==> src/rtl/seguranca_pkg.sv <==
// Shared definitions for the home-security access controller.
// Holds the FSM state encoding and the default timing constants used as
// parameter defaults by controle_acesso.
package seguranca_pkg;

  typedef enum logic [1:0] {
    OCIOSO    = 2'd0,
    LIBERADO  = 2'd1,
    BLOQUEADO = 2'd2,
    ALARME    = 2'd3
  } estado_t;

  localparam int MAX_TENTATIVAS_PADRAO = 3;
  localparam int T_ABERTO_PADRAO       = 10;
  localparam int T_BLOQUEIO_PADRAO     = 20;
  localparam int TW_PADRAO             = 8;

endpackage

==> src/rtl/temporizador.sv <==
// Loadable saturating down-counter shared by the unlock and lockout timeouts.
// Ports:
//   clk      - system clock
//   reset    - asynchronous active-high reset (counter cleared to 0)
//   carregar - load strobe; carga is captured on the next rising edge
//   carga    - value to load
//   valor    - current count
//   zero     - high while the count is 0
// The count decrements once per cycle and stops at 0 (never wraps).
module temporizador #(
  parameter int TW = 8
) (
  input  logic          clk,
  input  logic          reset,
  input  logic          carregar,
  input  logic [TW-1:0] carga,
  output logic [TW-1:0] valor,
  output logic          zero
);

  logic [TW-1:0] valor_d, valor_q;

  // NOTE: combinational blocks use blocking '=' and assign a default first so
  // every path drives valor_d and no latch is inferred.
  always_comb begin
    valor_d = valor_q;
    if (carregar) begin
      valor_d = carga;
    end else if (valor_q != '0) begin
      valor_d = valor_q - TW'(1);
    end
  end

  // NOTE: state flops use non-blocking '<=' so all registers update together
  // from values sampled at the same edge.
  always_ff @(posedge clk or posedge reset) begin
    if (reset) valor_q <= '0;
    else       valor_q <= valor_d;
  end

  assign valor = valor_q;
  assign zero  = (valor_q == '0);

endmodule

==> src/rtl/controle_acesso.sv <==
// Access-control FSM downstream of the 4-bit code comparator.
// Samples the comparator's equality flag on each confirm strobe, drives the
// door lock, counts failed attempts, enforces a timed lockout and latches an
// alarm on forced entry.
// Ports:
//   clk          - system clock, rising edge
//   reset        - asynchronous active-high reset
//   confirma     - single-cycle strobe: user submitted a code
//   igual        - comparator equality flag, valid while confirma=1
//   sensor_porta - door sensor (1 = open)
//   trava        - lock drive (1 = locked), registered
//   alarme       - siren drive, registered
//   bloqueado    - high during lockout, registered
//   tentativas   - failed-attempt count, registered
module controle_acesso
  import seguranca_pkg::*;
#(
  parameter int MAX_TENTATIVAS = MAX_TENTATIVAS_PADRAO,
  parameter int T_ABERTO       = T_ABERTO_PADRAO,
  parameter int T_BLOQUEIO     = T_BLOQUEIO_PADRAO,
  parameter int TW             = TW_PADRAO
) (
  input  logic       clk,
  input  logic       reset,
  input  logic       confirma,
  input  logic       igual,
  input  logic       sensor_porta,
  output logic       trava,
  output logic       alarme,
  output logic       bloqueado,
  output logic [1:0] tentativas
);

  localparam logic [2:0]    MAX_T          = 3'(MAX_TENTATIVAS);
  localparam logic [TW-1:0] CARGA_ABERTO   = TW'(T_ABERTO - 1);
  localparam logic [TW-1:0] CARGA_BLOQUEIO = TW'(T_BLOQUEIO - 1);

  estado_t       estado_d, estado_q;
  logic [1:0]    tentativas_d, tentativas_q;
  logic          trava_d, trava_q;
  logic          alarme_d, alarme_q;
  logic          bloqueado_d, bloqueado_q;
  logic          timer_carregar;
  logic [TW-1:0] timer_carga;
  logic [TW-1:0] timer_valor;
  logic          timer_zero;
  logic [2:0]    prox_falhas;

  temporizador #(.TW(TW)) u_temporizador (
    .clk      (clk),
    .reset    (reset),
    .carregar (timer_carregar),
    .carga    (timer_carga),
    .valor    (timer_valor),
    .zero     (timer_zero)
  );

  // Widened so the +1 cannot overflow before the comparison with the limit.
  assign prox_falhas = {1'b0, tentativas_q} + 3'd1;

  always_comb begin
    estado_d       = estado_q;
    tentativas_d   = tentativas_q;
    timer_carregar = 1'b0;
    timer_carga    = '0;
    unique case (estado_q)
      OCIOSO: begin
        // Forced entry wins over any code submitted in the same cycle.
        if (sensor_porta) begin
          estado_d = ALARME;
        end else if (confirma && igual) begin
          estado_d       = LIBERADO;
          tentativas_d   = '0;
          timer_carregar = 1'b1;
          timer_carga    = CARGA_ABERTO;
        end else if (confirma) begin
          if (prox_falhas < MAX_T) begin
            tentativas_d = prox_falhas[1:0];
          end else begin
            estado_d       = BLOQUEADO;
            tentativas_d   = MAX_T[1:0];
            timer_carregar = 1'b1;
            timer_carga    = CARGA_BLOQUEIO;
          end
        end
      end
      LIBERADO: begin
        // Door sensor only matters once the unlock window has elapsed; an
        // open door keeps us here with the timer parked at 0.
        if (timer_zero && !sensor_porta) estado_d = OCIOSO;
      end
      BLOQUEADO: begin
        if (sensor_porta) begin
          estado_d = ALARME;
        end else if (timer_zero) begin
          estado_d     = OCIOSO;
          tentativas_d = '0;
        end
      end
      ALARME: begin
        if (confirma && igual) begin
          estado_d     = OCIOSO;
          tentativas_d = '0;
        end
      end
      default: estado_d = OCIOSO;
    endcase

    // Outputs decoded from the next state so they are registered yet still
    // change on the same edge as the state.
    trava_d     = (estado_d != LIBERADO);
    alarme_d    = (estado_d == ALARME);
    bloqueado_d = (estado_d == BLOQUEADO);
  end

  always_ff @(posedge clk or posedge reset) begin
    if (reset) begin
      estado_q     <= OCIOSO;
      tentativas_q <= '0;
      trava_q      <= 1'b1;
      alarme_q     <= 1'b0;
      bloqueado_q  <= 1'b0;
    end else begin
      estado_q     <= estado_d;
      tentativas_q <= tentativas_d;
      trava_q      <= trava_d;
      alarme_q     <= alarme_d;
      bloqueado_q  <= bloqueado_d;
    end
  end

  // The counter's zero flag and its count must always agree.
  assert property (@(posedge clk) disable iff (reset)
                   timer_zero == (timer_valor == '0));

  assign trava      = trava_q;
  assign alarme     = alarme_q;
  assign bloqueado  = bloqueado_q;
  assign tentativas = tentativas_q;

endmodule
==> config.mk <==
export PLATFORM = asap7
export DESIGN_NAME = controle_acesso
export DESIGN_NICKNAME = d
export VERILOG_FILES = /design/src/rtl/seguranca_pkg.sv /design/src/rtl/temporizador.sv /design/src/rtl/controle_acesso.sv
export SDC_FILE = /design/constraint.sdc
export NUM_CORES = 1
export LEC_CHECK = 0
export ABC_CLOCK_PERIOD_IN_PS = 370
export BUFFER_PORTS_ARGS = -buffer_cell BUFx2_ASAP7_75t_R
export CORE_AREA = 1.5 1.5 6.3 6.5
export CORNER = TC
export DETAILED_ROUTE_END_ITERATION = 10
export DIE_AREA = 0 0 7.8 8
export GPL_TIMING_DRIVEN = 0
export PLACE_DENSITY = 0.78
export RECOVER_POWER = 50
export SETUP_SLACK_MARGIN = 40.0
export SLEW_MARGIN = 20
export SYNTH_ARGS = -nofsm -noshare
export SYNTH_HDL_FRONTEND = slang
export SYNTH_SLANG_ARGS = --single-unit
==> constraint.sdc <==
# times in ps, capacitances in fF
create_clock -name clk -period 370 [get_ports clk]
set_clock_uncertainty 10 [all_clocks]
set_input_delay 74 -clock clk [delete_from_list [all_inputs] [get_ports clk]]
set_output_delay 74 -clock clk [all_outputs]
set_load 2 [all_outputs]
==> run summary, run 1 <==
HOLD PATH
---------------------------------------------------------------------------------
Classification of the worst-slack hold path                              in2async

GLOBAL ROUTING
---------------------------------------------------------------------------------
GRT Util Overall                                                            4.37%
Number of global-route vias before repair                                     797
Wire length of the first global-routing pass                               356 um
Maximum number of pins on one net before global-route repair                   16
Gr ovfl total                                                                   0

CTS
---------------------------------------------------------------------------------
Quantity of hold-fixing buffers added after cts                                 0
Maximum clock path buffer count                                                 2
Clk sinks                                                                      15
Quantity of gates resized following cts                                         0
Latest clock arrival within the worst-skew pair                             43 ps
Clock root buffer                                                    BUFx2_ASAP7_75t_R
CTS Buf Count                                                                   3
Number of buffers added for setup after CTS                                     0
H-tree lvl count                                                                1
Clock slew at reported path FFs                                             27 ps
CTS tree                                                                    built

WORST SETUP PATH
---------------------------------------------------------------------------------
Critical register-to-register path endpoint                          u_temporizador.valor[4]
Reg-to-reg startpoint                                                 estado_q[1]
Max Fanout on Critical Path                                                     8
Count of buffer and inverter cells on the critical path                         2
Biggest cell delay along the critical path                                  58 ps
Type of the setup path with the least slack                               reg2reg
Setup crit end kind                                                      register
Cell family contributing the most delay on the critical path         compound AO/OA/AOI/OAI gates
Data arrival time at the worst-slack endpoint                              294 ps
Chain of cells forming the critical path                             BUFx2 > INVx1 > OR3x2 > AO21x2 > AO22x2 > AOI22x1
Critical Path Start Type                                                 register
Reg2reg path depth                                                              6
Slack of the worst reg-to-reg path                                          89 ps
Cell at the slowest stage of the critical path                       DFFASRHQNx1_ASAP7_75t_R
Data required time of the critical path                                    383 ps

TIMING
---------------------------------------------------------------------------------
Normalized max-slew margin                                                  59.4%
Final slew viol count                                                           0
Final-report hold violation count                                               0
Minimum clock period after layout                                          281 ps
Setup violations, final                                                         0
Highest Clock Rate                                                       3.56 GHz
Slew of the pin with the lowest slew margin                                130 ps
RSZ-0062 raised after global routing                                        false
Setup Total Neg Slack                                                        0 ps
Min setup slack post-route                                                89.2 ps
Share of the clock period used by the worst path after layout               75.9%

LOGIC SYNTHESIS
---------------------------------------------------------------------------------
Flip-flop and latch count after synthesis                                      15
Post-Syn Area                                                            12.7 um2
Count of cell types in the netlist                                             30
Count of warnings emitted by yosys                                              1
Gate count of the mapped netlist                                               87
Share of Yosys cell area claimed by the top area cell type                  44.7%
Register area share after synthesis                                         44.7%
Biggest area consumer among synthesized cells                        DFFASRHQNx1_ASAP7_75t_R
Top area cells in the synthesized netlist                            DFFASRHQNx1_ASAP7_75t_R, OA21x2_ASAP7_75t_R, AND3x1_ASAP7_75t_R, AO21x1_ASAP7_75t_R, AND2x2_ASAP7_75t_R
Mean instance size in the synthesized netlist                           0.146 um2

FLOW RUN
---------------------------------------------------------------------------------
Number of maximum-capacitance violations                                        0

ROUTING
---------------------------------------------------------------------------------
Detailed-routed wire length on M4                                           15 um
Post-route DRC                                                                  0
DRT Wirelength                                                             199 um
Number of optimization iterations in the first detailed-route pass              2
Vias                                                                          837
Detailed Route Iter0 Violations                                                19
Post-route ant nets                                                             0
Number of vias per cell                                                      5.62
Detail-routed net length per standard cell                                1.34 um
M2 WL                                                                       82 um
Routed wire length on M3                                                    95 um

CELLS AND AREA
---------------------------------------------------------------------------------
Most frequent cells in the layout                                    DFFASRHQNx1_ASAP7_75t_R, TIEHIx1_ASAP7_75t_R, BUFx2_ASAP7_75t_R
Fraction of final layout cells with drive strength greater than 1           33.6%
Synth-to-layout area growth                                                 18.9%
Util after Layout                                                           65.5%
Diodes inserted                                                                 0
Layout Cells excl Fill                                                        149
Total Nets Final                                                              119

FLOORPLAN
---------------------------------------------------------------------------------
Area of the die                                                          62.4 um2
Die Y                                                                        8 um
IO Pins                                                                        10
Core outline area                                                        23.1 um2
Initial Utilization                                                         55.1%
Die span in x                                                             7.80 um
Row cnt                                                                        18

RUN STATUS
---------------------------------------------------------------------------------
Status                                                               complete, no violations

PLACED DESIGN
---------------------------------------------------------------------------------
Port-buffer cells                                                               8
DP Worst Slack                                                             103 ps
Placed Cells                                                                  145
DPL Wire Length                                                            154 um
Placer Congestion                                                           0.568

POWER AND IR DROP
---------------------------------------------------------------------------------
P_leak                                                                    10.7 nW
Power density cells                                                  12900 nW/um2
Peak VDD IR                                                               5.80 mV
Design Power                                                               196 uW

cells in the mapped netlist, drive strengths merged:
library cell / number
AND2: 5
AND3: 6
AND4: 3
AO21: 7
AO211: 1
AO22: 1
AO32: 1
AOI21: 3
AOI211: 1
AOI22: 1
BUF: 3
DFFASRHQN: 15
INV: 11
NAND2: 4
NOR2: 4
OA21: 6
OAI21: 3
OAI22: 2
OR2: 2
OR3: 5
TIEHI: 1
XNOR2: 1
XOR2: 1
layout make-up:
type / count / area [um2]
buffer: 3 / 0.306
clock buffer: 4 / 0.292
fill: 142 / 7.96
inverter: 11 / 0.510
multi-input combinational: 57 / 6.05
sequential: 15 / 5.69
tap: 36 / 1.05
tie: 15 / 0.656
timing repair buffer: 8 / 0.583
state kept, by name, indices dropped and copies added, names as in the netlist:
signal,flops
trava,1
u_temporizador.valor,8
estado_q,2
alarme,1
bloqueado,1
tentativas,2
where the power goes:
group	switching, mW	internal [mW]
Sequential	0.0180	0.0678
Combinational	0.0387	0.0452
Clock	0.0148	0.0110
worst reg2reg max path: stages, from the launching register on:
cell,delay [ps]
DFFASRHQNx1_ASAP7_75t_R,58
BUFx2_ASAP7_75t_R,33
INVx1_ASAP7_75t_R,31
OR3x2_ASAP7_75t_R,48
AO21x2_ASAP7_75t_R,37
AO22x2_ASAP7_75t_R,32
AOI22x1_ASAP7_75t_R,13
kinds of logic after synthesis:
| group | synth area share (%) |
|---|---|
| compound gates | 23.9 |
| other cells | 0.344 |
| xor+xnor | 2.52 |
| buf+inv | 7.45 |
| simple gates | 21.1 |
| flops | 44.7 |
how the worst max path moves through the flow:
stage	from	endpoint	slack [ps]	cells past startpoint
after floorplan	sensor_porta	u_temporizador.valor[4]	118	5
after global placement	confirma	tentativas[1]	104	6
after detailed placement	confirma	tentativas[1]	103	6
after CTS	u_temporizador.valor[4]	tentativas[1]	117	5
after global routing	estado_q[1]	u_temporizador.valor[4]	82	6
final	estado_q[1]	u_temporizador.valor[4]	89	6
routing by layer:
metal,track usage [%],vias up,share of wire (%)
M4,1.81,7,7.5
M5,1.87,0,3.5
M3,8.27,36,48
M2,9.52,461,41
M7,0,-,0
M1,-,333,-
M6,0,0,0
metrics by stage:
step | hold slack, ps | instance area, um2
CTS | 47.2 | 15.3
detailed placement | 48.4 | 15.0
global route | 45.5 | 15.1
finish | 45.7 | 15.1
floorplan | 43.7 | 13.3
global placement | 45.6 | 15.0
Power figures use the tool's default switching activity.
==> run 2: changes to the inputs <==
- ABC_CLOCK_PERIOD_IN_PS: 370 -> 280
- CORE_AREA: 1.5 1.5 6.3 6.5 -> 1.5 1.5 6.4 6.6
- DIE_AREA: 0 0 7.8 8 -> 0 0 7.9 8.1
- PLACE_DENSITY: 0.78 -> 0.76
- clock period: 370 -> 280 ps (I/O delays scaled with it)
==> run 2 against run 1 <==
  * Combinational power rose by 81%
  * Cell area rose by 13%
  * Power rose by 48%
  * Sequential power is 21% higher
  * Count of clock-buffer cells in the layout did not move
  * Worst setup slack worse by 54 ps
  * Die area increased by 2.5%
  * Clock power rose by 34%
  * Critical path depth down 1
  * Critical path type unchanged
  * Critical endpoint is now tentativas[1]
  * Largest cell class unchanged
  * Highest routed layer unchanged
==> run summary, run 2 (synthesis results as in run 1) <==
RUN STATUS
---------------------------------------------------------------------------------
Status                                                               complete, no violations

POWER AND IR DROP
---------------------------------------------------------------------------------
Internal power component                                                   189 uW
Gate power share                                                            52.2%
Switching power                                                            101 uW
Relative contribution of the clock network to total power                   11.9%
Design Power                                                               290 uW
Sequential fraction of design power                                         35.9%
P_leak                                                                    15.1 nW
Power density cells                                                  16900 nW/um2
Peak VDD IR                                                               8.61 mV
Proportion of total power due to net switching                              34.8%

GLOBAL ROUTING
---------------------------------------------------------------------------------
GRT Util Overall                                                            4.42%
Wire length of the first global-routing pass                               364 um
Number of global-route vias before repair                                     859
Maximum number of pins on one net before global-route repair                   16
Gr ovfl total                                                                   0

WORST SETUP PATH
---------------------------------------------------------------------------------
Chain of cells forming the critical path                             AND4x2 > NAND2x1 > AO32x1 > NOR2x1 > OA21x2
Reg2reg path depth                                                              5
Data required time of the critical path                                    297 ps
Slack of the worst reg-to-reg path                                          35 ps
Cell at the slowest stage of the critical path                       DFFASRHQNx1_ASAP7_75t_R
Biggest cell delay along the critical path                                  63 ps
Setup crit end kind                                                      register
Type of the setup path with the least slack                               reg2reg
Crit. Startpoint                                                     u_temporizador.valor[3]
Max Fanout on Critical Path                                                     7
Reg-to-reg startpoint                                                u_temporizador.valor[3]
Critical register-to-register path endpoint                          tentativas[1]
Critical Path Start Type                                                 register
Data arrival time at the worst-slack endpoint                              262 ps

CELLS AND AREA
---------------------------------------------------------------------------------
Most frequent cells in the layout                                    BUFx3_ASAP7_75t_R, DFFASRHQNx1_ASAP7_75t_R, TIEHIx1_ASAP7_75t_R
Total Nets Final                                                              139
Flip-flop count of the largest register after layout                            8
Most common library cell in the layout ignoring fill and taps        BUFx3_ASAP7_75t_R
Fill count                                                                    119
Synth-to-layout area growth                                                 34.7%
Fraction of final layout cells with drive strength greater than 1           44.4%
Register area                                                            5.69 um2
Util after Layout                                                           72.6%
Footprint of the multi-input gates                                       5.99 um2
Layout Cells excl Fill                                                        169
Diodes inserted                                                                 0
Finished Cell Area                                                       17.1 um2

TIMING
---------------------------------------------------------------------------------
Setup Total Neg Slack                                                        0 ps
Slew of the pin with the lowest slew margin                                126 ps
Normalized max-slew margin                                                  60.6%
Setup violations, final                                                         0
Share of the clock period used by the worst path after layout               87.4%
Minimum clock period after layout                                          245 ps
RSZ-0062 raised after global routing                                         true
Min setup slack post-route                                                35.3 ps
Min Hold Slack                                                            26.7 ps
Final slew viol count                                                           0
Final-report hold violation count                                               0
Highest Clock Rate                                                       4.09 GHz

FLOORPLAN
---------------------------------------------------------------------------------
Core outline area                                                        23.6 um2
Area of the die                                                          64.0 um2
Initial Utilization                                                         53.9%
IO Pins                                                                        10
Die span in x                                                             7.90 um
Die Y                                                                     8.10 um
Row cnt                                                                        18

PLACED DESIGN
---------------------------------------------------------------------------------
Port-buffer cells                                                               8
Placed Cells                                                                  145
DP Worst Slack                                                            29.4 ps
Post-DP Area                                                             15.0 um2
DPL Wire Length                                                            157 um
Placer Congestion                                                           0.563

CTS
---------------------------------------------------------------------------------
CTS tree                                                                    built
Clk sinks                                                                      15
Maximum clock path buffer count                                                 2
CTS Buf Count                                                                   3
Latest clock arrival within the worst-skew pair                             43 ps
H-tree lvl count                                                                1
Clock slew at reported path FFs                                             27 ps
Clock root buffer                                                    BUFx2_ASAP7_75t_R

ROUTING
---------------------------------------------------------------------------------
Number of vias per cell                                                      5.71
Detailed Route Iter0 Violations                                                18
Detail-routed net length per standard cell                                1.33 um
M2 WL                                                                       79 um
Routed wire length on M3                                                   115 um
Vias                                                                          965
DRT Wirelength                                                             224 um
Post-route DRC                                                                  0
Post-route ant nets                                                             0
Number of optimization iterations in the first detailed-route pass              2
Detailed-routed wire length on M4                                           24 um

FLOW RUN
---------------------------------------------------------------------------------
Number of maximum-capacitance violations                                        0

HOLD PATH
---------------------------------------------------------------------------------
Classification of the worst-slack hold path                              in2async

run 2: cell type report:
type                            instances  share of cell area, %
Buffer                                  3                   1.79
Clock buffer                            4                   1.70
Inverter                               11                   3.49
Multi-Input combinational cell         57                   34.9
Sequential cell                        15                   33.2
Tap cell                               36                   6.12
Tie cell                               15                   3.83
Timing Repair Buffer                   28                   15.0
run 2: worst max path at each step:
stage | to | cells past startpoint
after CTS | tentativas[1] | 5
after floorplan | u_temporizador.valor[4] | 6
after global placement | tentativas[1] | 5
after global routing | tentativas[1] | 5
final | tentativas[1] | 5
after detailed placement | tentativas[1] | 6
run 2: metal layers:
metal / vias to the layer above / global-route usage, % / part of all wire [%]
M7: - / 0 / 0
M1: 373 / - / -
M4: 8 / 2.00 / 11
M2: 528 / 8.97 / 35
M3: 56 / 9.13 / 51
M6: 0 / 0 / 0
M5: 0 / 1.47 / 2.2
run 2: critical path, delay by kind of cell, from the launching register on:
| family | cells | cell delay, ps |
|---|---|---|
| AOI/OAI and AO/OA | 2 | 69 |
| DFF | 1 | 63 |
| and+or+nand+nor | 3 | 86 |
run 2: power by group through the flow:
stage	registers (mW)	logic, mW	clock network [mW]
2_1_floorplan	0.112	0.0985	0
3_3_place_gp	0.114	0.111	0
3_5_place_dp	0.115	0.112	0
4_1_cts	0.106	0.136	0.0347
5_1_grt	0.105	0.158	0.0366
6_report	0.104	0.152	0.0347
run 2: repair_timing:
action	in CTS	in global routing
hold endpoints to repair	0	0
hold buffers	0	0
setup endpoints to repair	5	4
gates resized for setup	1	3
gates cloned	0	0
setup buffers	9	11
pin swaps	0	7
==> run 3: changes to the inputs <==
- CORE_AREA: 1.5 1.5 6.4 6.6 -> 1 1 6.8 7
- DIE_AREA: 0 0 7.9 8.1 -> 0 0 7.8 8
- PLACE_DENSITY: 0.76 -> unset
==> run 3 against run 2 <==
  * Die area fell by 2.5%
  * Combinational power down 5%
  * Maximum frequency up 2.1%
  * Worst hold slack better by 2.8 ps
==> run summary, run 3 (synthesis results as in run 1) <==
TIMING
---------------------------------------------------------------------------------
Slew of the pin with the lowest slew margin                                132 ps
Final-report hold violation count                                               0
Setup Total Neg Slack                                                        0 ps
Highest Clock Rate                                                       4.17 GHz
Minimum clock period after layout                                          240 ps
RSZ-0062 raised after global routing                                         true
Normalized max-slew margin                                                  58.7%
Share of the clock period used by the worst path after layout               85.6%
Final slew viol count                                                           0
Setup violations, final                                                         0

WORST SETUP PATH
---------------------------------------------------------------------------------
Type of the setup path with the least slack                               reg2reg
Max Fanout on Critical Path                                                     8
Data arrival time at the worst-slack endpoint                              257 ps
Critical Path Start Type                                                 register
Cell at the slowest stage of the critical path                       DFFASRHQNx1_ASAP7_75t_R
Slack of the worst reg-to-reg path                                          40 ps
Biggest cell delay along the critical path                                  64 ps
Reg-to-reg startpoint                                                u_temporizador.valor[2]
Data required time of the critical path                                    298 ps
Worst setup endpoint                                                 tentativas[1]
Reg2reg path depth                                                              5
Cell family contributing the most delay on the critical path         simple AND/OR/NAND/NOR gates
Count of buffer and inverter cells on the critical path                         0
Chain of cells forming the critical path                             AND4x2 > NAND2x2 > AO32x1 > NOR2x1 > OA21x2
Number of logic stages on the critical path including buffering                 5
Crit. Startpoint                                                     u_temporizador.valor[2]
Critical register-to-register path endpoint                          tentativas[1]
Setup crit end kind                                                      register

CELLS AND AREA
---------------------------------------------------------------------------------
Fraction of final layout cells with drive strength greater than 1           42.1%
Total Nets Final                                                              132
Flip-flop count of the largest register after layout                            8
Synth-to-layout area growth                                                 30.4%
Most frequent cells in the layout                                    DFFASRHQNx1_ASAP7_75t_R, TIEHIx1_ASAP7_75t_R, BUFx2_ASAP7_75t_R, BUFx3_ASAP7_75t_R, INVx1_ASAP7_75t_R
Diodes inserted                                                                 0
Footprint of the multi-input gates                                       6.05 um2
Finished Cell Area                                                       16.6 um2
Register area                                                            5.69 um2
Fill count                                                                    190

CTS
---------------------------------------------------------------------------------
CTS Buf Count                                                                   3
H-tree lvl count                                                                1
Clock slew at reported path FFs                                             28 ps
Maximum clock path buffer count                                                 2
Latest clock arrival within the worst-skew pair                             43 ps
Clk sinks                                                                      15
Quantity of hold-fixing buffers added after cts                                 0
CTS tree                                                                    built
Clock root buffer                                                    BUFx2_ASAP7_75t_R

PLACED DESIGN
---------------------------------------------------------------------------------
Placer Congestion                                                           0.485
Port-buffer cells                                                               8
DPL Wire Length                                                            153 um
Post-DP Area                                                             15.2 um2

GLOBAL ROUTING
---------------------------------------------------------------------------------
Global-route M4 utilization                                                 1.90%
Number of global-route vias before repair                                     827
Highest-utilization routing layer at the global route stage                    M2
Maximum number of pins on one net before global-route repair                   16
M2 Resource Use GR                                                          9.81%
GRT Util Overall                                                            4.29%
Wire length of the first global-routing pass                               347 um
GR M3 Demand/Resource                                                       7.98%
Gr ovfl total                                                                   0

HOLD PATH
---------------------------------------------------------------------------------
Classification of the worst-slack hold path                              in2async

FLOORPLAN
---------------------------------------------------------------------------------
Die Y                                                                        8 um
Initial Utilization                                                         39.2%
Area of the die                                                          62.4 um2
Row cnt                                                                        21
IO Pins                                                                        10
Core outline area                                                        32.5 um2
Die span in x                                                             7.80 um

ROUTING
---------------------------------------------------------------------------------
Number of vias per cell                                                      5.26
Post-route ant nets                                                             0
Detailed Route Iter0 Violations                                                 8
Post-route DRC                                                                  0
Detail-routed net length per standard cell                                1.27 um
Vias                                                                          884
DRT Wirelength                                                             213 um
Number of optimization iterations in the first detailed-route pass              2

FLOW RUN
---------------------------------------------------------------------------------
Number of maximum-capacitance violations                                        0

POWER AND IR DROP
---------------------------------------------------------------------------------
P_leak                                                                    13.2 nW
Power density cells                                                  17100 nW/um2
Peak VDD IR                                                               8.19 mV

RUN STATUS
---------------------------------------------------------------------------------
Status                                                               complete, no violations

-- run 3: cell types whose count changed in the layout (fill, tap and decap cells not counted) --
cell / delta
BUFx12f_ASAP7_75t_R: -1
BUFx3_ASAP7_75t_R: -6
NAND2x1_ASAP7_75t_R: -1
NAND2x2_ASAP7_75t_R: +1
-- run 3: metal layers --
metal  routed length, um  share of wire, %
M4                    14               6.6
M7                     0                 0
M3                   103                48
M5                     4               1.9
M2                    90                42
M6                     0                 0
-- run 3: through the flow --
step / setup slack [ps] / std cells / utilization, % / hold slack (ps) / power [mW]
finish: 40.4 / 168 / 51.1 / 29.5 / 0.283
detailed placement: 28.8 / 151 / 46.7 / 46.1 / 0.228
global route: 35.1 / 168 / 51.1 / 27.6 / 0.293
CTS: 40.2 / 166 / 50.8 / 28.8 / 0.282
floorplan: 39.7 / 101 / - / 43.7 / 0.211
global placement: 29.9 / 151 / 46.7 / 46.6 / 0.226
-- run 3: final cells by class --
type                            count  area share (%)
Timing Repair Buffer               21            10.7
Clock buffer                        4            1.76
Sequential cell                    15            34.3
Tap cell                           42            7.38
Buffer                              3            1.85
Tie cell                           15            3.95
Multi-Input combinational cell     57            36.5
Inverter                           11            3.60
-- run 3: worst min-delay path by stage --
stage	endpoint	depth (start not counted)	slack (ps)
floorplan	u_temporizador.valor[7]	1	44
finish	u_temporizador.valor[0]	2	29
CTS	estado_q[0]	2	29
global placement	u_temporizador.valor[7]	1	47
detailed placement	u_temporizador.valor[7]	1	46
global route	estado_q[0]	2	28
-- run 3: what timing repair did --
item,CTS,global route
setup buffers,11,2
gates resized for setup,1,1
setup endpoints to repair,5,2
pin swaps,0,3
cloned,0,0
-- run 3: report_power, final --
group          switching (mW)  internal, mW
clock                  0.0202        0.0146
sequential             0.0154        0.0895
combinational          0.0647        0.0788
total                   0.100         0.183
-- run 3: worst reg2reg max path: cells and delay by family (launching register included) --
family / cells / stage delay [ps]
AO/OA/AOI/OAI: 2 / 66
flip-flops: 1 / 64
AND/OR/NAND/NOR: 3 / 85
